This design was run with modified .lib files in place of the original ASAP7 PDK's. Gate delays, capacitances and power were changed (see the excerpt below), so these are not the results of the original ASAP7. The PDK's .lef, .gds and wire RC files are unchanged.

<file path="src/rtl/mc_ctrl_if.sv">
// mc_ctrl_if: control/status bundle between the multicycle
// controller (master) and its datapath (slave).
interface mc_ctrl_if;
  logic [5:0] opcode;
  logic [5:0] funct;
  logic       zero;
  logic       less_than;
  logic       overflow_flag;
  logic       mem_ready;
  logic [1:0] alu_sel;
  logic       alu_src_a;
  logic [1:0] alu_src_b;
  logic [1:0] ext_op;
  logic       pc_write;
  logic       ir_write;
  logic       reg_write;
  logic       mem_read;
  logic       mem_write;
  logic [1:0] pc_src;
  logic       reg_dst;
  logic [1:0] mem_to_reg;
  logic       slt_bit;
  logic [3:0] state;
  logic       ovf_exc;

  modport master (
    input  opcode, funct, zero, less_than,
    input  overflow_flag, mem_ready,
    output alu_sel, alu_src_a, alu_src_b, ext_op,
    output pc_write, ir_write, reg_write,
    output mem_read, mem_write, pc_src, reg_dst,
    output mem_to_reg, slt_bit, state, ovf_exc
  );

  modport slave (
    output opcode, funct, zero, less_than,
    output overflow_flag, mem_ready,
    input  alu_sel, alu_src_a, alu_src_b, ext_op,
    input  pc_write, ir_write, reg_write,
    input  mem_read, mem_write, pc_src, reg_dst,
    input  mem_to_reg, slt_bit, state, ovf_exc
  );
endinterface

</file>
<file path="src/rtl/mc_ctrl.sv">
// mc_ctrl: multicycle MIPS-subset control FSM.
// Define OVERFLOW_TRAP_EN to add the add/sub overflow TRAP state.
module mc_ctrl (
  input logic        clk,
  input logic        rst_n,
  mc_ctrl_if.master  bus
);

`ifdef OVERFLOW_TRAP_EN
  typedef enum logic [3:0] {
    FETCH = 4'd0, DECODE = 4'd1, EXEC_R = 4'd2,
    R_WB = 4'd3, EXEC_I = 4'd4, I_WB = 4'd5,
    MEM_ADDR = 4'd6, MEM_RD = 4'd7, MEM_WB = 4'd8,
    MEM_WR = 4'd9, BRANCH = 4'd10, JUMP = 4'd11,
    TRAP = 4'd12
  } state_t;
`else
  typedef enum logic [3:0] {
    FETCH = 4'd0, DECODE = 4'd1, EXEC_R = 4'd2,
    R_WB = 4'd3, EXEC_I = 4'd4, I_WB = 4'd5,
    MEM_ADDR = 4'd6, MEM_RD = 4'd7, MEM_WB = 4'd8,
    MEM_WR = 4'd9, BRANCH = 4'd10, JUMP = 4'd11
  } state_t;
`endif

  localparam logic [5:0] OP_R   = 6'b000000;
  localparam logic [5:0] OP_ORI = 6'b001101;
  localparam logic [5:0] OP_LUI = 6'b001111;
  localparam logic [5:0] OP_LW  = 6'b100011;
  localparam logic [5:0] OP_SW  = 6'b101011;
  localparam logic [5:0] OP_BEQ = 6'b000100;
  localparam logic [5:0] OP_J   = 6'b000010;
  localparam logic [5:0] FN_ADDU = 6'b100001;
  localparam logic [5:0] FN_SUBU = 6'b100011;
  localparam logic [5:0] FN_SLT  = 6'b101010;
  localparam logic [5:0] FN_ADD  = 6'b100000;
  localparam logic [5:0] FN_SUB  = 6'b100010;

  state_t     st, nxt;
  logic [5:0] op_q, fn_q;
  logic       slt_q;

  logic r_fn_ok;
  logic dec_r, dec_i, dec_m, dec_b, dec_j;
  logic l_add, l_addu, l_slt, l_lui, l_lw;

  logic [1:0] alu_sel, alu_src_b, ext_op;
  logic [1:0] pc_src, mem_to_reg;
  logic       alu_src_a, reg_dst, mem_read;
  logic       pcw_c, irw_c, rw_c, mw_c, ovf_c;

  // Live decode selects the DECODE successor.
  assign r_fn_ok = (bus.funct == FN_ADDU) ||
                   (bus.funct == FN_SUBU) ||
                   (bus.funct == FN_SLT)  ||
                   (bus.funct == FN_ADD)  ||
                   (bus.funct == FN_SUB);
  assign dec_r = (bus.opcode == OP_R) && r_fn_ok;
  assign dec_i = (bus.opcode == OP_ORI) ||
                 (bus.opcode == OP_LUI);
  assign dec_m = (bus.opcode == OP_LW) ||
                 (bus.opcode == OP_SW);
  assign dec_b = (bus.opcode == OP_BEQ);
  assign dec_j = (bus.opcode == OP_J);

  assign l_add  = (fn_q == FN_ADD)  || (fn_q == FN_SUB);
  assign l_addu = (fn_q == FN_ADDU) || (fn_q == FN_ADD);
  assign l_slt  = (fn_q == FN_SLT);
  assign l_lui  = (op_q == OP_LUI);
  assign l_lw   = (op_q == OP_LW);

  always_ff @(posedge clk or negedge rst_n) begin
    if (!rst_n) begin
      st    <= FETCH;
      op_q  <= '0;
      fn_q  <= '0;
      slt_q <= 1'b0;
    end else begin
      st <= nxt;
      if (st == DECODE) begin
        op_q <= bus.opcode;
        fn_q <= bus.funct;
      end
      if (st == EXEC_R && l_slt)
        slt_q <= bus.less_than;
    end
  end

  always_comb begin
    nxt        = st;
    alu_sel    = 2'b00;
    alu_src_a  = 1'b0;
    alu_src_b  = 2'b00;
    ext_op     = 2'b00;
    pc_src     = 2'b00;
    mem_to_reg = 2'b00;
    reg_dst    = 1'b0;
    mem_read   = 1'b0;
    pcw_c      = 1'b0;
    irw_c      = 1'b0;
    rw_c       = 1'b0;
    mw_c       = 1'b0;
    ovf_c      = 1'b0;
    unique case (st)
      FETCH: begin
        mem_read  = 1'b1;
        alu_src_b = 2'b01;
        pcw_c     = bus.mem_ready;
        irw_c     = bus.mem_ready;
        if (bus.mem_ready) nxt = DECODE;
      end
      DECODE: begin
        alu_src_b = 2'b11;
        ext_op    = 2'b01;
        unique case (1'b1)
          dec_r:   nxt = EXEC_R;
          dec_i:   nxt = EXEC_I;
          dec_m:   nxt = MEM_ADDR;
          dec_b:   nxt = BRANCH;
          dec_j:   nxt = JUMP;
          default: nxt = FETCH;
        endcase
      end
      EXEC_R: begin
        alu_src_a = 1'b1;
        alu_sel   = l_addu ? 2'b00 : 2'b01;
        nxt       = R_WB;
`ifdef OVERFLOW_TRAP_EN
        if (l_add && bus.overflow_flag) nxt = TRAP;
`endif
      end
      R_WB: begin
        rw_c       = 1'b1;
        reg_dst    = 1'b1;
        mem_to_reg = l_slt ? 2'b10 : 2'b00;
        nxt        = FETCH;
      end
      EXEC_I: begin
        alu_src_a = 1'b1;
        alu_src_b = 2'b10;
        alu_sel   = 2'b10;
        ext_op    = l_lui ? 2'b10 : 2'b00;
        nxt       = I_WB;
      end
      I_WB: begin
        rw_c = 1'b1;
        nxt  = FETCH;
      end
      MEM_ADDR: begin
        alu_src_a = 1'b1;
        alu_src_b = 2'b10;
        ext_op    = 2'b01;
        nxt       = l_lw ? MEM_RD : MEM_WR;
      end
      MEM_RD: begin
        mem_read = 1'b1;
        if (bus.mem_ready) nxt = MEM_WB;
      end
      MEM_WB: begin
        rw_c       = 1'b1;
        mem_to_reg = 2'b01;
        nxt        = FETCH;
      end
      MEM_WR: begin
        mw_c = 1'b1;
        if (bus.mem_ready) nxt = FETCH;
      end
      BRANCH: begin
        alu_src_a = 1'b1;
        alu_sel   = 2'b01;
        pc_src    = 2'b01;
        pcw_c     = bus.zero;
        nxt       = FETCH;
      end
      JUMP: begin
        pc_src = 2'b10;
        pcw_c  = 1'b1;
        nxt    = FETCH;
      end
`ifdef OVERFLOW_TRAP_EN
      TRAP: begin
        ovf_c = 1'b1;
        nxt   = FETCH;
      end
`endif
      default: nxt = FETCH;
    endcase
  end

  // Write enables are held off combinationally while in reset.
  assign bus.pc_write   = pcw_c & rst_n;
  assign bus.ir_write   = irw_c & rst_n;
  assign bus.reg_write  = rw_c & rst_n;
  assign bus.mem_write  = mw_c & rst_n;
  assign bus.mem_read   = mem_read;
  assign bus.alu_sel    = alu_sel;
  assign bus.alu_src_a  = alu_src_a;
  assign bus.alu_src_b  = alu_src_b;
  assign bus.ext_op     = ext_op;
  assign bus.pc_src     = pc_src;
  assign bus.reg_dst    = reg_dst;
  assign bus.mem_to_reg = mem_to_reg;
  assign bus.slt_bit    = slt_q;
  assign bus.state      = st;
`ifdef OVERFLOW_TRAP_EN
  assign bus.ovf_exc    = ovf_c;
`else
  assign bus.ovf_exc    = 1'b0 & ovf_c;
`endif

endmodule

</file>
<file path="src/flat_wrapper.sv">
// flat-port wrapper written by rule: the top's interface ports become plain ports
module mc_ctrl_flat 
  (clk, rst_n, bus_opcode, bus_funct, bus_zero, bus_less_than, bus_overflow_flag, bus_mem_ready, bus_alu_sel, bus_alu_src_a, bus_alu_src_b, bus_ext_op, bus_pc_write, bus_ir_write, bus_reg_write, bus_mem_read, bus_mem_write, bus_pc_src, bus_reg_dst, bus_mem_to_reg, bus_slt_bit, bus_state, bus_ovf_exc);
  mc_ctrl_if bus_i ();
  input logic clk;
  input logic rst_n;
  input wire logic [$bits(bus_i.opcode)-1:0] bus_opcode;
  input wire logic [$bits(bus_i.funct)-1:0] bus_funct;
  input wire logic [$bits(bus_i.zero)-1:0] bus_zero;
  input wire logic [$bits(bus_i.less_than)-1:0] bus_less_than;
  input wire logic [$bits(bus_i.overflow_flag)-1:0] bus_overflow_flag;
  input wire logic [$bits(bus_i.mem_ready)-1:0] bus_mem_ready;
  output wire logic [$bits(bus_i.alu_sel)-1:0] bus_alu_sel;
  output wire logic [$bits(bus_i.alu_src_a)-1:0] bus_alu_src_a;
  output wire logic [$bits(bus_i.alu_src_b)-1:0] bus_alu_src_b;
  output wire logic [$bits(bus_i.ext_op)-1:0] bus_ext_op;
  output wire logic [$bits(bus_i.pc_write)-1:0] bus_pc_write;
  output wire logic [$bits(bus_i.ir_write)-1:0] bus_ir_write;
  output wire logic [$bits(bus_i.reg_write)-1:0] bus_reg_write;
  output wire logic [$bits(bus_i.mem_read)-1:0] bus_mem_read;
  output wire logic [$bits(bus_i.mem_write)-1:0] bus_mem_write;
  output wire logic [$bits(bus_i.pc_src)-1:0] bus_pc_src;
  output wire logic [$bits(bus_i.reg_dst)-1:0] bus_reg_dst;
  output wire logic [$bits(bus_i.mem_to_reg)-1:0] bus_mem_to_reg;
  output wire logic [$bits(bus_i.slt_bit)-1:0] bus_slt_bit;
  output wire logic [$bits(bus_i.state)-1:0] bus_state;
  output wire logic [$bits(bus_i.ovf_exc)-1:0] bus_ovf_exc;
  assign bus_i.opcode = bus_opcode;
  assign bus_i.funct = bus_funct;
  assign bus_i.zero = bus_zero;
  assign bus_i.less_than = bus_less_than;
  assign bus_i.overflow_flag = bus_overflow_flag;
  assign bus_i.mem_ready = bus_mem_ready;
  assign bus_alu_sel = bus_i.alu_sel;
  assign bus_alu_src_a = bus_i.alu_src_a;
  assign bus_alu_src_b = bus_i.alu_src_b;
  assign bus_ext_op = bus_i.ext_op;
  assign bus_pc_write = bus_i.pc_write;
  assign bus_ir_write = bus_i.ir_write;
  assign bus_reg_write = bus_i.reg_write;
  assign bus_mem_read = bus_i.mem_read;
  assign bus_mem_write = bus_i.mem_write;
  assign bus_pc_src = bus_i.pc_src;
  assign bus_reg_dst = bus_i.reg_dst;
  assign bus_mem_to_reg = bus_i.mem_to_reg;
  assign bus_slt_bit = bus_i.slt_bit;
  assign bus_state = bus_i.state;
  assign bus_ovf_exc = bus_i.ovf_exc;
  mc_ctrl u_core (.clk(clk), .rst_n(rst_n), .bus(bus_i));
endmodule
</file>
<file path="config.mk">
export PLATFORM = asap7
export DESIGN_NAME = mc_ctrl_flat
export DESIGN_NICKNAME = d
export VERILOG_FILES = /design/src/rtl/mc_ctrl_if.sv /design/src/rtl/mc_ctrl.sv /design/src/flat_wrapper.sv
export SDC_FILE = /design/constraint.sdc
export NUM_CORES = 1
export LEC_CHECK = 0
export BUFFER_PORTS_ARGS = -buffer_cell BUFx2_ASAP7_75t_R
export CORE_ASPECT_RATIO = 0.9
export CORE_MARGIN = 1
export CORE_UTILIZATION = 44
export CORNER = TC
export CTS_BUF_LIST = BUFx16f_ASAP7_75t_R
export CTS_CLUSTER_DIAMETER = 25
export CTS_CLUSTER_SIZE = 8
export DETAILED_ROUTE_END_ITERATION = 8
export PLACE_DENSITY = 0.69
export SLEW_MARGIN = 40
export SYNTH_ARGS = -nofsm -noshare
export SYNTH_HDL_FRONTEND = slang
export SYNTH_SLANG_ARGS = --single-unit
export TC_NLDM_LIB_FILES = /design/modified/asap7sc7p5t_AO_RVT_TT_nldm_211120.lib /design/modified/asap7sc7p5t_INVBUF_RVT_TT_nldm_220122.lib /design/modified/asap7sc7p5t_OA_RVT_TT_nldm_211120.lib /design/modified/asap7sc7p5t_SIMPLE_RVT_TT_nldm_211120.lib /design/modified/asap7sc7p5t_SEQ_RVT_TT_nldm_220123.lib
export TNS_END_PERCENT = 30
</file>
<file path="constraint.sdc">
# times in ps, capacitances in fF
create_clock -name clk -period 340 [get_ports clk]
set_clock_uncertainty 10 [all_clocks]
set_input_delay 68 -clock clk [delete_from_list [all_inputs] [get_ports clk]]
set_output_delay 68 -clock clk [all_outputs]
set_load 2 [all_outputs]
</file>
<file path="asap7_excerpts/config.mk">
# From asap7/config.mk (excerpt)
# The design's config.mk overrides what is set with ?=.
export DONT_USE_CELLS          = *x1p*_ASAP7* *xp*_ASAP7*
export DONT_USE_CELLS          += SDF* ICG*
export MIN_ROUTING_LAYER       ?= M2
export MIN_CLK_ROUTING_LAYER   ?= M4
export MAX_ROUTING_LAYER       ?= M7
</file>
<file path="asap7_excerpts/tech.lef">
# From asap7/lef/asap7_tech_1x_201209.lef (excerpt)
LAYER M2
  TYPE ROUTING ;
  DIRECTION HORIZONTAL ;
  WIDTH 0.018 ;
  PITCH 0.045 0.036 ;
END M2
LAYER M3
  TYPE ROUTING ;
  DIRECTION VERTICAL ;
  PITCH 0.036 ;
  WIDTH 0.018 ;
END M3
LAYER M4
  TYPE ROUTING ;
  DIRECTION HORIZONTAL ;
  PITCH 0.048 ;
  WIDTH 0.024 ;
END M4
LAYER M5
  TYPE ROUTING ;
  DIRECTION VERTICAL ;
  PITCH 0.048 ;
  WIDTH 0.024 ;
END M5
LAYER M6
  TYPE ROUTING ;
  DIRECTION HORIZONTAL ;
  PITCH 0.064 ;
  WIDTH 0.032 ;
END M6
LAYER M7
  TYPE ROUTING ;
  DIRECTION VERTICAL ;
  PITCH 0.064 ;
  WIDTH 0.032 ;
  TYPE ROUTING ;
  DIRECTION VERTICAL ;
END M7
# From asap7/lef/asap7sc7p5t_28_R_1x_220121a.lef (excerpt)
SITE asap7sc7p5t
  CLASS CORE ;
  SIZE 0.054 BY 0.270 ;
END asap7sc7p5t
</file>
<file path="asap7_excerpts/setRC.tcl">
# From asap7/setRC.tcl (excerpt)
# kohm/um and fF/um, for estimates until the routed wires are extracted.
set_layer_rc -layer M2 -resistance 4.62311E-02 -capacitance 1.84542E-01
set_layer_rc -layer M3 -resistance 3.63251E-02 -capacitance 1.53955E-01
set_layer_rc -layer M4 -resistance 2.03083E-02 -capacitance 1.89434E-01
set_layer_rc -layer M5 -resistance 1.93005E-02 -capacitance 1.71593E-01
set_layer_rc -layer M6 -resistance 1.18619E-02 -capacitance 1.76146E-01
set_layer_rc -layer M7 -resistance 1.25311E-02 -capacitance 1.47030E-01
set_wire_rc -signal -resistance 3.23151E-02 -capacitance 1.73323E-01
set_wire_rc -clock -resistance 5.13971E-02 -capacitance 1.44549E-01
</file>
<file path="asap7_excerpts/modified/cells.lib">
/* modified .lib (not the original values) */
/* An excerpt, not the whole library; the values are the modified ones that the flow read. It holds,
   for a selection of cell families, the type with the most total area after synthesis of the first
   run. Some cells of the worst setup path after synthesis of the first run are included. Delay
   tables are given for some arcs of that path, cut to the rows and columns near its slews and
   loads. Where several tables fit an arc's edges, the slowest sets its delay; tables that set no
   delay on this path are left out. The other tables are samples, cut to their first index points.
   All files have the units and conditions of the first. Other cells, attributes and tables are
   omitted. */
/* /design/modified/asap7sc7p5t_AO_RVT_TT_nldm_211120.lib (modified) */
library (asap7sc7p5t_AO_RVT_TT_nldm_211120) {
  delay_model : table_lookup;
  capacitive_load_unit (1,ff);
  leakage_power_unit : "1pW";
  time_unit : "1ps";
  voltage_unit : "1V";
  input_threshold_pct_fall : 50;
  input_threshold_pct_rise : 50;
  nom_voltage : 0.7;
  output_threshold_pct_fall : 50;
  output_threshold_pct_rise : 50;
  slew_lower_threshold_pct_fall : 10;
  slew_lower_threshold_pct_rise : 10;
  slew_upper_threshold_pct_fall : 90;
  slew_upper_threshold_pct_rise : 90;
  lu_table_template (delay_template_7x7_x1) {
    variable_1 : input_net_transition;
    variable_2 : total_output_net_capacitance;
  }
  power_lut_template (power_template_7x7_x1) {
    variable_1 : input_transition_time;
    variable_2 : total_output_net_capacitance;
  }
  cell (AO21x1_ASAP7_75t_R) {
    area : 0.08748;
    leakage_power () {
      value : 114.053;
    }
    pin (Y) {
      direction : output;
      function : "(A1 * A2) + (B)";
      timing () {
        related_pin : "B";
        timing_sense : positive_unate;
        timing_type : combinational;
        when : "(!A1 * A2)";
        cell_fall (delay_template_7x7_x1) {
          index_1 ("10, 20");
          index_2 ("1.44, 2.88");
          values ( \
            "26.1143, 31.5883", \
            "28.7545, 34.2376" \
          );
        }
      }
      internal_power () {
        related_pin : "B";
        when : "(!A1 * !A2)";
        rise_power (power_template_7x7_x1) {
          index_1 ("5, 10, 20");
          index_2 ("0.72, 1.44, 2.88");
          values ( \
            "0.0747933, 0.0777932, 0.0802493", \
            "0.0717149, 0.0745454, 0.0770917", \
            "0.0686986, 0.0710842, 0.0742975" \
          );
        }
      }
    }
    pin (A1) {
      direction : input;
      capacitance : 0.494862;
      rise_capacitance : 0.494862;
      fall_capacitance : 0.487256;
    }
    pin (A2) {
      direction : input;
      capacitance : 0.507318;
      rise_capacitance : 0.507318;
      fall_capacitance : 0.506953;
    }
    pin (B) {
      direction : input;
      capacitance : 0.507956;
      rise_capacitance : 0.502414;
      fall_capacitance : 0.507956;
    }
  }
}
/* /design/modified/asap7sc7p5t_INVBUF_RVT_TT_nldm_220122.lib (modified) */
library (asap7sc7p5t_INVBUF_RVT_TT_nldm_211120) {
  lu_table_template (delay_template_7x7_x1) {
    variable_1 : input_net_transition;
    variable_2 : total_output_net_capacitance;
  }
  cell (BUFx2_ASAP7_75t_R) {
    area : 0.0729;
    leakage_power () {
      value : 193.725;
    }
    pin (Y) {
      direction : output;
      function : "A";
    }
    pin (A) {
      direction : input;
      capacitance : 0.480851;
      rise_capacitance : 0.480851;
      fall_capacitance : 0.480807;
    }
  }
  cell (BUFx3_ASAP7_75t_R) {
    area : 0.08748;
    pin (Y) {
      direction : output;
      function : "A";
      timing () {
        related_pin : "A";
        timing_sense : positive_unate;
        timing_type : combinational;
        cell_fall (delay_template_7x7_x1) {
          index_1 ("20, 40, 80");
          index_2 ("5.76, 11.52");
          values ( \
            "18.7418, 23.099", \
            "23.06, 27.5473", \
            "29.0734, 33.7141" \
          );
        }
      }
    }
    pin (A) {
      direction : input;
      capacitance : 0.566631;
      rise_capacitance : 0.566631;
      fall_capacitance : 0.566609;
    }
  }
  cell (INVx1_ASAP7_75t_R) {
    area : 0.04374;
    leakage_power () {
      value : 42.9734;
    }
    pin (Y) {
      direction : output;
      function : "!A";
      timing () {
        related_pin : "A";
        timing_sense : negative_unate;
        timing_type : combinational;
        cell_rise (delay_template_7x7_x1) {
          index_1 ("5, 10, 20");
          index_2 ("0.72, 1.44");
          values ( \
            "6.90715, 9.84125", \
            "8.69936, 11.6159", \
            "11.5932, 15.2686" \
          );
        }
      }
    }
    pin (A) {
      direction : input;
      capacitance : 0.725316;
      rise_capacitance : 0.725316;
      fall_capacitance : 0.724987;
    }
  }
}
/* /design/modified/asap7sc7p5t_OA_RVT_TT_nldm_211120.lib (modified) */
library (asap7sc7p5t_OA_RVT_TT_nldm_211120) {
  lu_table_template (delay_template_7x7_x1) {
    variable_1 : input_net_transition;
    variable_2 : total_output_net_capacitance;
  }
  cell (OA21x2_ASAP7_75t_R) {
    area : 0.10206;
    leakage_power () {
      value : 167.153;
    }
    pin (Y) {
      direction : output;
      function : "(A1 * B) + (A2 * B)";
      timing () {
        related_pin : "A1";
        timing_sense : positive_unate;
        timing_type : combinational;
        cell_rise (delay_template_7x7_x1) {
          index_1 ("5, 10");
          index_2 ("1.44, 2.88");
          values ( \
            "18.9314, 22.2414", \
            "20.2964, 23.6042" \
          );
        }
      }
    }
    pin (A1) {
      direction : input;
      capacitance : 0.682261;
      rise_capacitance : 0.672988;
      fall_capacitance : 0.682261;
    }
    pin (A2) {
      direction : input;
      capacitance : 0.719416;
      rise_capacitance : 0.718227;
      fall_capacitance : 0.719416;
    }
    pin (B) {
      direction : input;
      capacitance : 0.704364;
      rise_capacitance : 0.704364;
      fall_capacitance : 0.695087;
    }
  }
}
/* /design/modified/asap7sc7p5t_SIMPLE_RVT_TT_nldm_211120.lib (modified) */
library (asap7sc7p5t_SIMPLE_RVT_TT_nldm_211120) {
  lu_table_template (delay_template_7x7_x1) {
    variable_1 : input_net_transition;
    variable_2 : total_output_net_capacitance;
  }
  power_lut_template (power_template_7x7_x1) {
    variable_1 : input_transition_time;
    variable_2 : total_output_net_capacitance;
  }
  cell (AND2x2_ASAP7_75t_R) {
    area : 0.08748;
    leakage_power () {
      value : 134.807;
    }
    pin (Y) {
      direction : output;
      function : "(A * B)";
      internal_power () {
        related_pin : "B";
        rise_power (power_template_7x7_x1) {
          index_1 ("5, 10");
          index_2 ("1.44, 2.88");
          values ( \
            "0.129572, 0.135438", \
            "0.127069, 0.132871" \
          );
        }
      }
    }
    pin (A) {
      direction : input;
      capacitance : 0.589658;
      rise_capacitance : 0.589658;
      fall_capacitance : 0.573526;
    }
    pin (B) {
      direction : input;
      capacitance : 0.642113;
      rise_capacitance : 0.64175;
      fall_capacitance : 0.642113;
    }
  }
  cell (AND2x4_ASAP7_75t_R) {
    area : 0.1458;
    pin (Y) {
      direction : output;
      function : "(A * B)";
      timing () {
        related_pin : "B";
        timing_sense : positive_unate;
        timing_type : combinational;
        cell_fall (delay_template_7x7_x1) {
          index_1 ("40, 80");
          index_2 ("2.88, 5.76, 11.52");
          values ( \
            "21.8348, 24.114, 28.0006", \
            "28.2584, 30.7432, 34.7698" \
          );
        }
      }
    }
    pin (A) {
      direction : input;
      capacitance : 1.24784;
      rise_capacitance : 1.24784;
      fall_capacitance : 1.22017;
    }
    pin (B) {
      direction : input;
      capacitance : 1.20343;
      rise_capacitance : 1.20225;
      fall_capacitance : 1.20343;
    }
  }
  cell (NAND2x1_ASAP7_75t_R) {
    area : 0.08748;
    leakage_power () {
      value : 69.339;
    }
    pin (Y) {
      direction : output;
      function : "(!A) + (!B)";
      timing () {
        related_pin : "A";
        timing_sense : negative_unate;
        timing_type : combinational;
        cell_rise (delay_template_7x7_x1) {
          index_1 ("5, 10, 20");
          index_2 ("0.72, 1.44");
          values ( \
            "7.36774, 9.47232", \
            "8.58567, 10.7593", \
            "11.183, 13.3157" \
          );
        }
      }
    }
    pin (A) {
      direction : input;
      capacitance : 1.109;
      rise_capacitance : 1.109;
      fall_capacitance : 1.06845;
    }
    pin (B) {
      direction : input;
      capacitance : 1.10917;
      rise_capacitance : 1.1075;
      fall_capacitance : 1.10917;
    }
  }
  cell (NOR2x1_ASAP7_75t_R) {
    area : 0.08748;
    leakage_power () {
      value : 78.7803;
    }
    pin (Y) {
      direction : output;
      function : "(!A * !B)";
      timing () {
        related_pin : "A";
        timing_sense : negative_unate;
        timing_type : combinational;
        cell_rise (delay_template_7x7_x1) {
          index_1 ("5, 10");
          index_2 ("0.72, 1.44");
          values ( \
            "7.88173, 10.2644", \
            "9.15863, 11.5601" \
          );
        }
      }
    }
    pin (A) {
      direction : input;
      capacitance : 1.13154;
      rise_capacitance : 1.08903;
      fall_capacitance : 1.13154;
    }
    pin (B) {
      direction : input;
      capacitance : 1.14941;
      rise_capacitance : 1.14941;
      fall_capacitance : 1.14662;
    }
  }
  cell (OR4x1_ASAP7_75t_R) {
    area : 0.10206;
    leakage_power () {
      value : 124.358;
    }
    pin (Y) {
      direction : output;
      function : "(A) + (B) + (C) + (D)";
      timing () {
        related_pin : "A";
        timing_sense : positive_unate;
        timing_type : combinational;
        cell_rise (delay_template_7x7_x1) {
          index_1 ("5, 10, 20");
          index_2 ("0.72, 1.44, 2.88");
          values ( \
            "8.23286, 10.1029, 13.655", \
            "9.26675, 11.128, 14.6833", \
            "11.0448, 12.9072, 16.4671" \
          );
        }
      }
    }
    pin (A) {
      direction : input;
      capacitance : 0.566366;
      rise_capacitance : 0.566366;
      fall_capacitance : 0.562873;
    }
    pin (B) {
      direction : input;
      capacitance : 0.524262;
      rise_capacitance : 0.51402;
      fall_capacitance : 0.524262;
    }
    pin (C) {
      direction : input;
      capacitance : 0.520388;
      rise_capacitance : 0.510178;
      fall_capacitance : 0.520388;
    }
    pin (D) {
      direction : input;
      capacitance : 0.53887;
      rise_capacitance : 0.527052;
      fall_capacitance : 0.53887;
    }
  }
  cell (TIEHIx1_ASAP7_75t_R) {
    area : 0.04374;
    leakage_power () {
      value : 1.13111;
    }
    pin (H) {
      direction : output;
      function : "1";
    }
  }
  cell (XNOR2x1_ASAP7_75t_R) {
    area : 0.17496;
    leakage_power () {
      value : 343.875;
    }
    pin (Y) {
      direction : output;
      function : "(A * B) + (!A * !B)";
      timing () {
        related_pin : "A";
        timing_sense : positive_unate;
        timing_type : combinational;
        when : "B";
        cell_rise (delay_template_7x7_x1) {
          index_1 ("5, 10, 20");
          index_2 ("0.72, 1.44");
          values ( \
            "16.0107, 17.8156", \
            "17.203, 18.9286", \
            "19.8033, 21.5201" \
          );
        }
      }
    }
    pin (A) {
      direction : input;
      capacitance : 1.68671;
      rise_capacitance : 1.64986;
      fall_capacitance : 1.68671;
    }
    pin (B) {
      direction : input;
      capacitance : 1.68315;
      rise_capacitance : 1.67104;
      fall_capacitance : 1.68315;
    }
  }
}
/* /design/modified/asap7sc7p5t_SEQ_RVT_TT_nldm_220123.lib (modified) */
library (asap7sc7p5t_SEQ_RVT_TT_nldm_220123) {
  lu_table_template (delay_template_7x7) {
    variable_1 : input_net_transition;
    variable_2 : total_output_net_capacitance;
  }
  power_lut_template (passive_power_template_7x1) {
    variable_1 : input_transition_time;
  }
  cell (DFFASRHQNx1_ASAP7_75t_R) {
    area : 0.37908;
    leakage_power () {
      value : 395.32;
    }
    pin (QN) {
      direction : output;
      function : "IQN";
      timing () {
        related_pin : "CLK";
        timing_sense : non_unate;
        timing_type : rising_edge;
        cell_fall (delay_template_7x7) {
          index_1 ("5, 10");
          index_2 ("2.88, 5.76");
          values ( \
            "57.1337, 68.5485", \
            "58.6036, 70.0183" \
          );
        }
      }
    }
    pin (CLK) {
      direction : input;
      capacitance : 0.439754;
      rise_capacitance : 0.439754;
      fall_capacitance : 0.438041;
      internal_power () {
        when : "(!D * !RESETN * !SETN * !QN)";
        rise_power (passive_power_template_7x1) {
          index_1 ("5, 10");
          values ( \
            "0.208271, 0.206004" \
          );
        }
      }
    }
    pin (D) {
      direction : input;
      capacitance : 0.533595;
      rise_capacitance : 0.533595;
      fall_capacitance : 0.530817;
    }
    pin (RESETN) {
      direction : input;
      capacitance : 0.7028;
      rise_capacitance : 0.7028;
      fall_capacitance : 0.700458;
    }
    pin (SETN) {
      direction : input;
      capacitance : 1.02548;
      rise_capacitance : 1.02338;
      fall_capacitance : 1.02548;
    }
    ff (IQN,IQNN) {
      clear : "!SETN";
      clocked_on : "CLK";
      next_state : "!D";
      preset : "!RESETN";
    }
  }
}
</file>
(results with the modified .lib)
* The excerpt's cells in the synthesized netlist of the first run
** Instances and area
- DFFASRHQNx1 :: count 17, area 6.444 sq um
- AND2x2 :: count 13, area 1.137 sq um
- AO21x1 :: count 13, area 1.137 sq um
- NOR2x1 :: count 12, area 1.050 sq um
- NAND2x1 :: count 11, area 0.962 sq um
- OA21x2 :: count 8, area 0.816 sq um
- OR4x1 :: count 5, area 0.510 sq um
- BUFx2 :: count 6, area 0.437 sq um
- INVx1 :: count 10, area 0.437 sq um
- BUFx3 :: count 3, area 0.262 sq um
- XNOR2x1 :: count 1, area 0.175 sq um
- AND2x4 :: count 1, area 0.146 sq um
- TIEHIx1 :: count 1, area 0.044 sq um
- other types (23) :: count 45, area 5.190 sq um
- all cells :: count 146, area 18.750 sq um

* Slew, load and delay along the worst setup path after synthesis of the first run
No wires, ideal clock.
** Start of the path
- Path type :: register to output
- Launch clock arrival :: 0.0 ps
** Arcs
- DFFASRHQNx1 :: timing arc CLK->QN, transitions rise->fall, slew at the input 0.0 ps, output load 5.61 fF, cell delay 66.5 ps, arrival at the output 66.5 ps
- AND2x4 :: timing arc B->Y, transitions fall->fall, slew at the input 47.2 ps, output load 3.78 fF, cell delay 23.7 ps, arrival at the output 90.2 ps
- AND3x1 :: timing arc C->Y, transitions fall->fall, slew at the input 9.0 ps, output load 0.48 fF, cell delay 11.5 ps, arrival at the output 101.7 ps
- BUFx2 :: timing arc A->Y, transitions fall->fall, slew at the input 5.0 ps, output load 8.58 fF, cell delay 21.1 ps, arrival at the output 122.9 ps
- BUFx3 :: timing arc A->Y, transitions fall->fall, slew at the input 22.0 ps, output load 6.35 fF, cell delay 19.6 ps, arrival at the output 142.5 ps
- AO21x1 :: timing arc B->Y, transitions fall->fall, slew at the input 12.7 ps, output load 2.00 fF, cell delay 28.9 ps, arrival at the output 171.4 ps
** At the end point
- Arrival time :: 171.4 ps
- Data required time :: 262.0 ps
- Path slack :: 90.6 ps

(results with the modified .lib)
==> impl_metrics.env, run 1 <==
export IMPL_status="completed"
export IMPL_drive_above_1_share_pct=40.1
export IMPL_vias=1540
export IMPL_die_h_um=8.19
export IMPL_rsz0062_at_grt="false"
export IMPL_clockBufferDepth=2
export IMPL_timing_hold_ws_ps=39.5
export IMPL_critPathMaxStageDelay_ps=76
export IMPL_ctsResizeCount=0
export IMPL_cp_start_kind="flip-flop"
export IMPL_numCtsBuffers=3
export IMPL_powerDensity_nw_per_um2=17300
export IMPL_timing_critical_path_required_ps=262
export IMPL_cp_cell_sequence="BUFx3 -> AND2x2 -> AO22x1 -> BUFx2"
export IMPL_drv_slew=0
export IMPL_synth_common_cells="DFFASRHQNx1, AND2x2, AND3x1, AO21x1, NOR2x1"
export IMPL_synth_ff_type="DFFASRHQNx1"
export IMPL_max_slew_margin_rel_pct=76.8
export IMPL_root_buffer="BUFx16f"
export IMPL_ys_top_cells_by_area="DFFASRHQNx1, AND2x2, AND3x1"
export IMPL_drc_errors=0
export IMPL_synthCells=146
export IMPL_worst_path_max_delay_cell="DFFASRHQNx1"
export IMPL_nNetsFinal=216
export IMPL_num_rows=22
export IMPL_fin_crit_ps=279
export IMPL_cp_max_fo=16
export IMPL_seqCellArea_um2=6.44
export IMPL_cp_arrival_ps=201
export IMPL_path_buf_inv=2
export IMPL_synth_warnings=1
export IMPL_die_area_um2=72.8
export IMPL_avgRoutedWirePerCell_um=1.66
export IMPL_clkTransAtPathRegs_ps=6
export IMPL_route_detailed_vias_per_inst=6.39
export IMPL_seq_area_frac_synth_pct=34.4
export IMPL_gp_congestion=0.492
export IMPL_multi_input_area_um2=10.1
export IMPL_ys_types=36
export IMPL_hold_class="input port to asynchronous set/reset pin"
export IMPL_worstSetupPathType="flip-flop to output port"
export IMPL_worst_skew_pair_late_latency_ps=24
export IMPL_nFillCells=230
export IMPL_grt_max_degree=22
export IMPL_design_area_um2=23.7
export IMPL_postCtsSetupRepairBufs=0
export IMPL_postRouteAntennaNets=0
export IMPL_cts_sinks=17
export IMPL_netlist_area_um2=18.8
export IMPL_vdd_ir_drop_max_v=0.00526
export IMPL_place_area_um2=22.7
export IMPL_io_buffer_count=38
export IMPL_endpoint_kind="output port"
export IMPL_cts_hold_buf=0
export IMPL_fin_tns_setup_ps=0
export IMPL_grt_use_total_pct=7.24
export IMPL_globalRoute_totalOverflow=0
export IMPL_firstDrtPassIters=2
export IMPL_grt_pass1_vias=1471
export IMPL_ys_seq_elements=17
export IMPL_die_w_um=8.88
export IMPL_h_tree_depth=1
export IMPL_cap_violations=0
export IMPL_hold_viol_final=0
export IMPL_crit_family="flip-flops"
export IMPL_routed_wl_um=401
export IMPL_area_delta_synth_final_pct=26.4
export IMPL_finalCritPeriodShare_pct=81.9
export IMPL_initialDrtViolationCount=69
export IMPL_diodes=0
export IMPL_ios=41
export IMPL_cts_tree="done"
export IMPL_avgSynthCellArea_um2=0.128
export IMPL_async_flop_share_pct=100
export IMPL_yosysTopAreaCellShare_pct=34.4
export IMPL_hpwl_um=305
export IMPL_core_area_um2=40.4
export IMPL_synth_most_common_cell="DFFASRHQNx1"
export IMPL_worstMarginPinSlew_ps=74.4
export IMPL_synth_largest_area_cell="DFFASRHQNx1"
export IMPL_start_util_pct=46.4
export IMPL_fmax_ghz=3.59
export IMPL_setup_viol=0
export IMPL_grt_pass1_wl_um=682
export IMPL_p_leak_nw=21.1
==> logic make-up (layout without fill, tap and decap cells) <==
kind of cell	after synthesis	count (layout)	share of synthesized area [%]
xor+xnor	2	2	1.79
buf+inv	26	61	11.4
flops	17	17	34.4
other cells	2	18	0.467
compound gates	32	32	18.7
simple gates	67	67	33.4
==> metal layers <==
layer  wire length, µm  global-route usage, %  vias to the layer above  share of wire, %
M1                   -                      -                      584                 -
M2                 145                   15.7                      835                36
M3                 196                   13.9                       87                49
M4                  29                   2.33                       34               7.2
M5                  29                   3.63                        0               7.2
M6                   0                      0                        0                 0
M7                   0                      0                        -                 0
==> final cells by class <==
type	instances	area share [%]
sequential	17	27.2
timing repair buffer	43	13.5
clock buffer	3	4.06
multi-input combinational	101	42.6
tie	18	3.32
inverter	14	3.69
clock inverter	1	0.246
tap	44	5.41
==> final timing paths <==
path	to	slack, ps	from	cells past startpoint
worst max-delay path	bus_alu_src_a	61	u_core.bus.state[0]	4
worst min-delay path	u_core.op_q[3]	40	rst_n	1
worst max register to register	u_core.bus.state[2]	95	u_core.bus.state[0]	5
worst min register to register	u_core.op_q[4]	48	u_core.op_q[4]	1
max in group asynchronous	u_core.bus.slt_bit	266	rst_n	1
min in group clk	u_core.op_q[4]	48	u_core.op_q[4]	1
==> where the power goes <==
part / switching, mW / total, mW / internal, mW
logic: 0.136 / 0.232 / 0.0959
registers: 0.0334 / 0.109 / 0.0754
clock network: 0.0233 / 0.0699 / 0.0467
==> cell usage in the layout (no fill, tap or decap), drive strengths merged, types with 8 or more instances in the layout <==
cell type	netlist	routed
AND2	14	14
AND3	13	13
AO21	13	13
BUF	12	46
DFFASRHQN	17	17
INV	14	15
NAND2	11	11
NOR2	12	12
OA21	8	8
TIEHI	1	17
==> stage by stage <==
stage	utilization (%)	instances	setup WS [ps]	power [mW]
after global placement	56.1	237	88.8	0.337
after detailed placement	56.1	237	89.1	0.340
after floorplan	-	162	90.6	0.308
after global routing	58.7	241	57.6	0.427
after CTS	58.7	241	63.0	0.412
final	58.7	241	61.5	0.410
==> state kept, by name (all words and copies together) (netlist names) <==
signal              flops
u_core.bus.slt_bit      1
u_core.bus.state        4
u_core.fn_q             6
u_core.op_q             6
Note: power is estimated with default switching activity, not from simulation.
==> run 2: changes to the inputs <==
==> constraint.sdc (replaced) <==
# times in ps, capacitances in fF
create_clock -name clk -period 270 [get_ports clk]
set_clock_uncertainty 10 [all_clocks]
set_input_delay 54 -clock clk [delete_from_list [all_inputs] [get_ports clk]]
set_output_delay 54 -clock clk [all_outputs]
set_load 2 [all_outputs]
(results with the modified .lib)
==> run 2 against run 1 <==
Effect of this change: via count fell by 1.2%; utilization is 0.36 points higher; sequential share of layout area down 0.17 points; global-route usage decreased by 0.17 points; die area is the same; flip-flop and latch count unchanged; final area rose by 0.62%; power increased by 27%; sequential power grew 17%; clock power increased by 27%; worst hold slack worse by 14 ps; register-to-register slack worse by 57 ps.
==> impl_metrics.env, run 2 (synthesis results as in run 1) <==
export IMPL_hold_class="input port to asynchronous set/reset pin"
export IMPL_drc_errors=0
export IMPL_gp_congestion=0.479
export IMPL_fin_crit_ps=255
export IMPL_start_util_pct=46.4
export IMPL_hpwl_um=309
export IMPL_finalCritPeriodShare_pct=94.3
export IMPL_die_w_um=8.88
export IMPL_timing_hold_ws_ps=25.2
export IMPL_pwr_share_seq_pct=24.7
export IMPL_fmax_ghz=3.93
export IMPL_ctsResizeCount=0
export IMPL_cts_sinks=17
export IMPL_crit_start="u_core.bus.state[2]"
export IMPL_io_buffer_count=38
export IMPL_drive_above_1_share_pct=40.4
export IMPL_grt_pass1_wl_um=655
export IMPL_cts_hold_buf=0
export IMPL_cp_start_kind="flip-flop"
export IMPL_globalRoute_totalOverflow=0
export IMPL_clkTransAtPathRegs_ps=7
export IMPL_r2r_end="u_core.bus.state[2]"
export IMPL_fin_tns_setup_ps=0
export IMPL_clock_power_share_pct=17.0
export IMPL_status="completed"
export IMPL_grt_pass1_vias=1519
export IMPL_share_comb_of_total_power_pct=58.3
export IMPL_p_total_mw=0.520
export IMPL_timing_critical_path_required_ps=206
export IMPL_vdd_ir_drop_max_v=0.00550
export IMPL_cp_arrival_ps=191
export IMPL_numCtsBuffers=3
export IMPL_internal_power_mw=0.277
export IMPL_vias=1521
export IMPL_final_core_util_pct=59.0
export IMPL_p_leak_nw=21.5
export IMPL_worstMarginPinSlew_ps=64.0
export IMPL_ios=41
export IMPL_die_area_um2=72.8
export IMPL_h_tree_depth=1
export IMPL_core_area_um2=40.4
export IMPL_cap_violations=0
export IMPL_reg2reg_from="u_core.bus.state[2]"
export IMPL_clockBufferDepth=2
export IMPL_drv_slew=0
export IMPL_area_delta_synth_final_pct=27.2
export IMPL_routed_wl_um=397
export IMPL_endpoint_kind="output port"
export IMPL_place_area_um2=22.8
export IMPL_grt_max_degree=22
export IMPL_setup_viol=0
export IMPL_nNetsFinal=217
export IMPL_pre_cts_slack_ps=39.4
export IMPL_layout_commonest_cell="BUFx2"
export IMPL_design_area_um2=23.9
export IMPL_route_detailed_vias_per_inst=6.29
export IMPL_postRouteAntennaNets=0
export IMPL_cts_tree="done"
export IMPL_root_buffer="BUFx16f"
export IMPL_worstSetupPathType="flip-flop to output port"
export IMPL_r2r_slack_ps=37
export IMPL_worst_skew_pair_late_latency_ps=24
export IMPL_firstDrtPassIters=2
export IMPL_fin_ws_ps=15.3
export IMPL_cp_max_fo=9
export IMPL_max_slew_margin_rel_pct=80.0
export IMPL_avgRoutedWirePerCell_um=1.64
export IMPL_dp_cells=238
export IMPL_endpoint="bus_reg_write"
export IMPL_final_cell_mix="BUFx2, DFFASRHQNx1, TIEHIx1"
export IMPL_initialDrtViolationCount=12
export IMPL_switching_share_pct=46.7
export IMPL_r2r_cells=6
export IMPL_diodes=0
export IMPL_p_switching_mw=0.243
export IMPL_fin_cells=242
export IMPL_hold_viol_final=0
export IMPL_powerDensity_nw_per_um2=21800
export IMPL_grt_use_total_pct=7.07
export IMPL_postCtsSetupRepairBufs=0
export IMPL_die_h_um=8.19
export IMPL_rsz0062_at_grt="false"
export IMPL_num_rows=22
==> run 2: cell count changes in the layout (fill, tap and decap cells not counted), sizes merged <==
cell	change
BUF	+1
==> run 2: layer usage <==
layer | wire length [µm] | vias to the layer above | global-route usage, %
M4 | 31 | 34 | 2.05
M6 | 0 | 0 | 0
M3 | 194 | 102 | 13.9
M2 | 141 | 798 | 14.8
M7 | 0 | - | 0
M1 | - | 587 | -
M5 | 29 | 0 | 3.98
==> run 2: worst min path at each step <==
stage                              start            endpoint  cells after the start
after detailed placement  u_core.op_q[4]      u_core.op_q[4]                      1
after global routing               rst_n      u_core.op_q[2]                      1
after floorplan                    rst_n  u_core.bus.slt_bit                      0
after CTS                          rst_n      u_core.op_q[2]                      1
after global placement    u_core.op_q[4]      u_core.op_q[4]                      1
final                              rst_n      u_core.op_q[2]                      1
==> run 2: cell type report <==
class / instances / area [µm²]
tie cells: 18 / 0.787
fillers: 231 / 16.6
well taps: 44 / 1.28
multi-input cells: 101 / 10.1
clock inverters: 1 / 0.0583
clock buffers: 3 / 0.962
inverters: 14 / 0.875
repair buffers: 44 / 3.35
flip-flops and latches: 17 / 6.44
==> run 2: power groups by stage <==
stage / clock [mW] / sequential (mW) / combinational (mW)
finish: 0.0885 / 0.128 / 0.303
global route: 0.0914 / 0.131 / 0.319
floorplan: 0 / 0.127 / 0.261
global placement: 0 / 0.129 / 0.298
CTS: 0.0890 / 0.129 / 0.303
detailed placement: 0 / 0.129 / 0.302
==> run 2: critical path, stage by stage (launching register included) <==
cell	delay (ps)
DFFASRHQNx1	71
BUFx3	25
AND2x2	17
AND3x1	20
OA21x2	19
BUFx2	13
==> run 3: changes to the inputs <==
--- a/config.mk
+++ b/config.mk
@@ -7,13 +7,14 @@
 export LEC_CHECK = 0
 export BUFFER_PORTS_ARGS = -buffer_cell BUFx2_ASAP7_75t_R
 export CORE_ASPECT_RATIO = 0.9
-export CORE_MARGIN = 1
+export CORE_MARGIN = 0.75
 export CORE_UTILIZATION = 44
 export CORNER = TC
 export CTS_BUF_LIST = BUFx16f_ASAP7_75t_R
 export CTS_CLUSTER_DIAMETER = 25
 export CTS_CLUSTER_SIZE = 8
 export DETAILED_ROUTE_END_ITERATION = 8
+export MAX_ROUTING_LAYER = M5
 export PLACE_DENSITY = 0.69
 export SLEW_MARGIN = 40
 export SYNTH_ARGS = -nofsm -noshare
(results with the modified .lib)
==> run 3 against run 2 <==
Effect of this change: power shrank 0.63%; sequential share of layout area increased by 0.083 points; maximum frequency decreased by 1.8%; critical path type unchanged; highest routed layer unchanged.
==> impl_metrics.env, run 3 (synthesis results as in run 1) <==
export IMPL_hold_viol_final=0
export IMPL_place_area_um2=22.8
export IMPL_vdd_ir_drop_max_v=0.00607
export IMPL_grt_pass1_vias=1475
export IMPL_ctsResizeCount=0
export IMPL_globalRoute_totalOverflow=0
export IMPL_fin_tns_setup_ps=0
export IMPL_clkTransAtPathRegs_ps=7
export IMPL_max_slew_margin_rel_pct=77.5
export IMPL_worstSetupPathType="flip-flop to output port"
export IMPL_area_delta_synth_final_pct=26.8
export IMPL_grt_use_total_pct=9.87
export IMPL_drv_slew=0
export IMPL_grt_max_degree=22
export IMPL_routed_wl_m3_um=198
export IMPL_cp_arrival_ps=195
export IMPL_num_rows=22
export IMPL_pre_cts_slack_ps=29.6
export IMPL_cap_violations=0
export IMPL_switching_share_pct=46.7
export IMPL_share_comb_of_total_power_pct=58.3
export IMPL_timing_critical_path_required_ps=206
export IMPL_worst_skew_pair_late_latency_ps=24
export IMPL_clock_power_share_pct=16.8
export IMPL_fmax_ghz=3.86
export IMPL_numCtsBuffers=3
export IMPL_initialDrtViolationCount=63
export IMPL_routed_wl_um=382
export IMPL_endpoint_kind="output port"
export IMPL_die_area_um2=64.5
export IMPL_wl_m4_um=22
export IMPL_powerDensity_nw_per_um2=21700
export IMPL_r2r_cells=5
export IMPL_io_buffer_count=38
export IMPL_route_detailed_vias_per_inst=6.22
export IMPL_timing_hold_ws_ps=24.9
export IMPL_cp_start_kind="flip-flop"
export IMPL_firstDrtPassIters=2
export IMPL_m2_length_um=135
export IMPL_nNetsFinal=217
export IMPL_grt_pass1_wl_um=613
export IMPL_die_h_um=7.69
export IMPL_design_area_um2=23.8
export IMPL_cp_max_fo=7
export IMPL_final_cell_mix="BUFx2, DFFASRHQNx1, TIEHIx1"
export IMPL_r2r_slack_ps=30
export IMPL_postCtsSetupRepairBufs=0
export IMPL_clockBufferDepth=2
export IMPL_die_w_um=8.38
export IMPL_finalCritPeriodShare_pct=96.1
export IMPL_ios=41
export IMPL_gp_congestion=0.514
export IMPL_rsz0062_at_grt="false"
export IMPL_internal_power_mw=0.275
export IMPL_cts_tree="done"
export IMPL_p_switching_mw=0.241
export IMPL_drc_errors=0
export IMPL_drive_above_1_share_pct=39.9
export IMPL_start_util_pct=46.0
export IMPL_postRouteAntennaNets=0
export IMPL_final_core_util_pct=58.4
export IMPL_setup_viol=0
export IMPL_fin_ws_ps=10.6
export IMPL_cts_hold_buf=0
export IMPL_layout_commonest_cell="BUFx2"
export IMPL_cts_sinks=17
export IMPL_hpwl_um=298
export IMPL_p_leak_nw=21.3
export IMPL_core_area_um2=40.7
export IMPL_root_buffer="BUFx16f"
export IMPL_fin_crit_ps=259
export IMPL_avgRoutedWirePerCell_um=1.58
export IMPL_diodes=0
export IMPL_status="completed"
export IMPL_worstMarginPinSlew_ps=72.0
export IMPL_hold_class="input port to asynchronous set/reset pin"
export IMPL_pwr_share_seq_pct=24.9
export IMPL_h_tree_depth=1
export IMPL_vias=1506
[run 3: changes by cell type in the layout (fill, tap and decap cells not counted)]
cell	previous run	this run
INVx1	10	11
BUFx3	5	6
BUFx6f	1	0
INVx2	1	0
[run 3: layout make-up]
type	instances	area, µm²
inverters	14	0.875
tie cells	18	0.787
clock buffers	3	0.962
clock inverters	1	0.0437
fillers	229	17.0
repair buffers	44	3.30
multi-input cells	101	10.1
flip-flops and latches	17	6.44
well taps	44	1.28
[run 3: metal layers]
layer | vias up | share of wire [%] | track usage, %
M3 | 97 | 52 | 15.3
M4 | 38 | 5.8 | 2.25
M1 | 586 | - | -
M2 | 785 | 35 | 15.9
M5 | 0 | 6.5 | 3.56
M7 | - | 0 | -
M6 | 0 | 0 | -
[run 3: worst paths after layout]
| check | start | to |
|---|---|---|
| worst max-delay path | u_core.bus.state[2] | bus_ext_op[1] |
| worst min-delay path | rst_n | u_core.bus.slt_bit |
| worst max register to register | u_core.bus.state[2] | u_core.bus.state[1] |
| worst min register to register | u_core.op_q[4] | u_core.op_q[4] |
| max in group asynchronous | rst_n | u_core.op_q[4] |
| min in group clk | bus_less_than | u_core.bus.slt_bit |
[run 3: metrics by stage]
stage	total power [mW]	cells
floorplan	0.387	162
global placement	0.424	238
detailed placement	0.429	238
CTS	0.517	242
global route	0.536	242
finish	0.517	242
[run 3: power groups by stage]
stage	logic (mW)	registers [mW]	clock network, mW
global placement	0.296	0.128	0
CTS	0.301	0.129	0.0869
global route	0.315	0.132	0.0898
detailed placement	0.300	0.129	0
finish	0.301	0.129	0.0868
floorplan	0.261	0.127	0
[run 3: worst max-delay path, stage by stage (launching register included)]
cell and delay (ps):
DFFASRHQNx1 75, INVx3 17, AND2x2 21, AND3x1 22, AND4x1 21, BUFx2 14
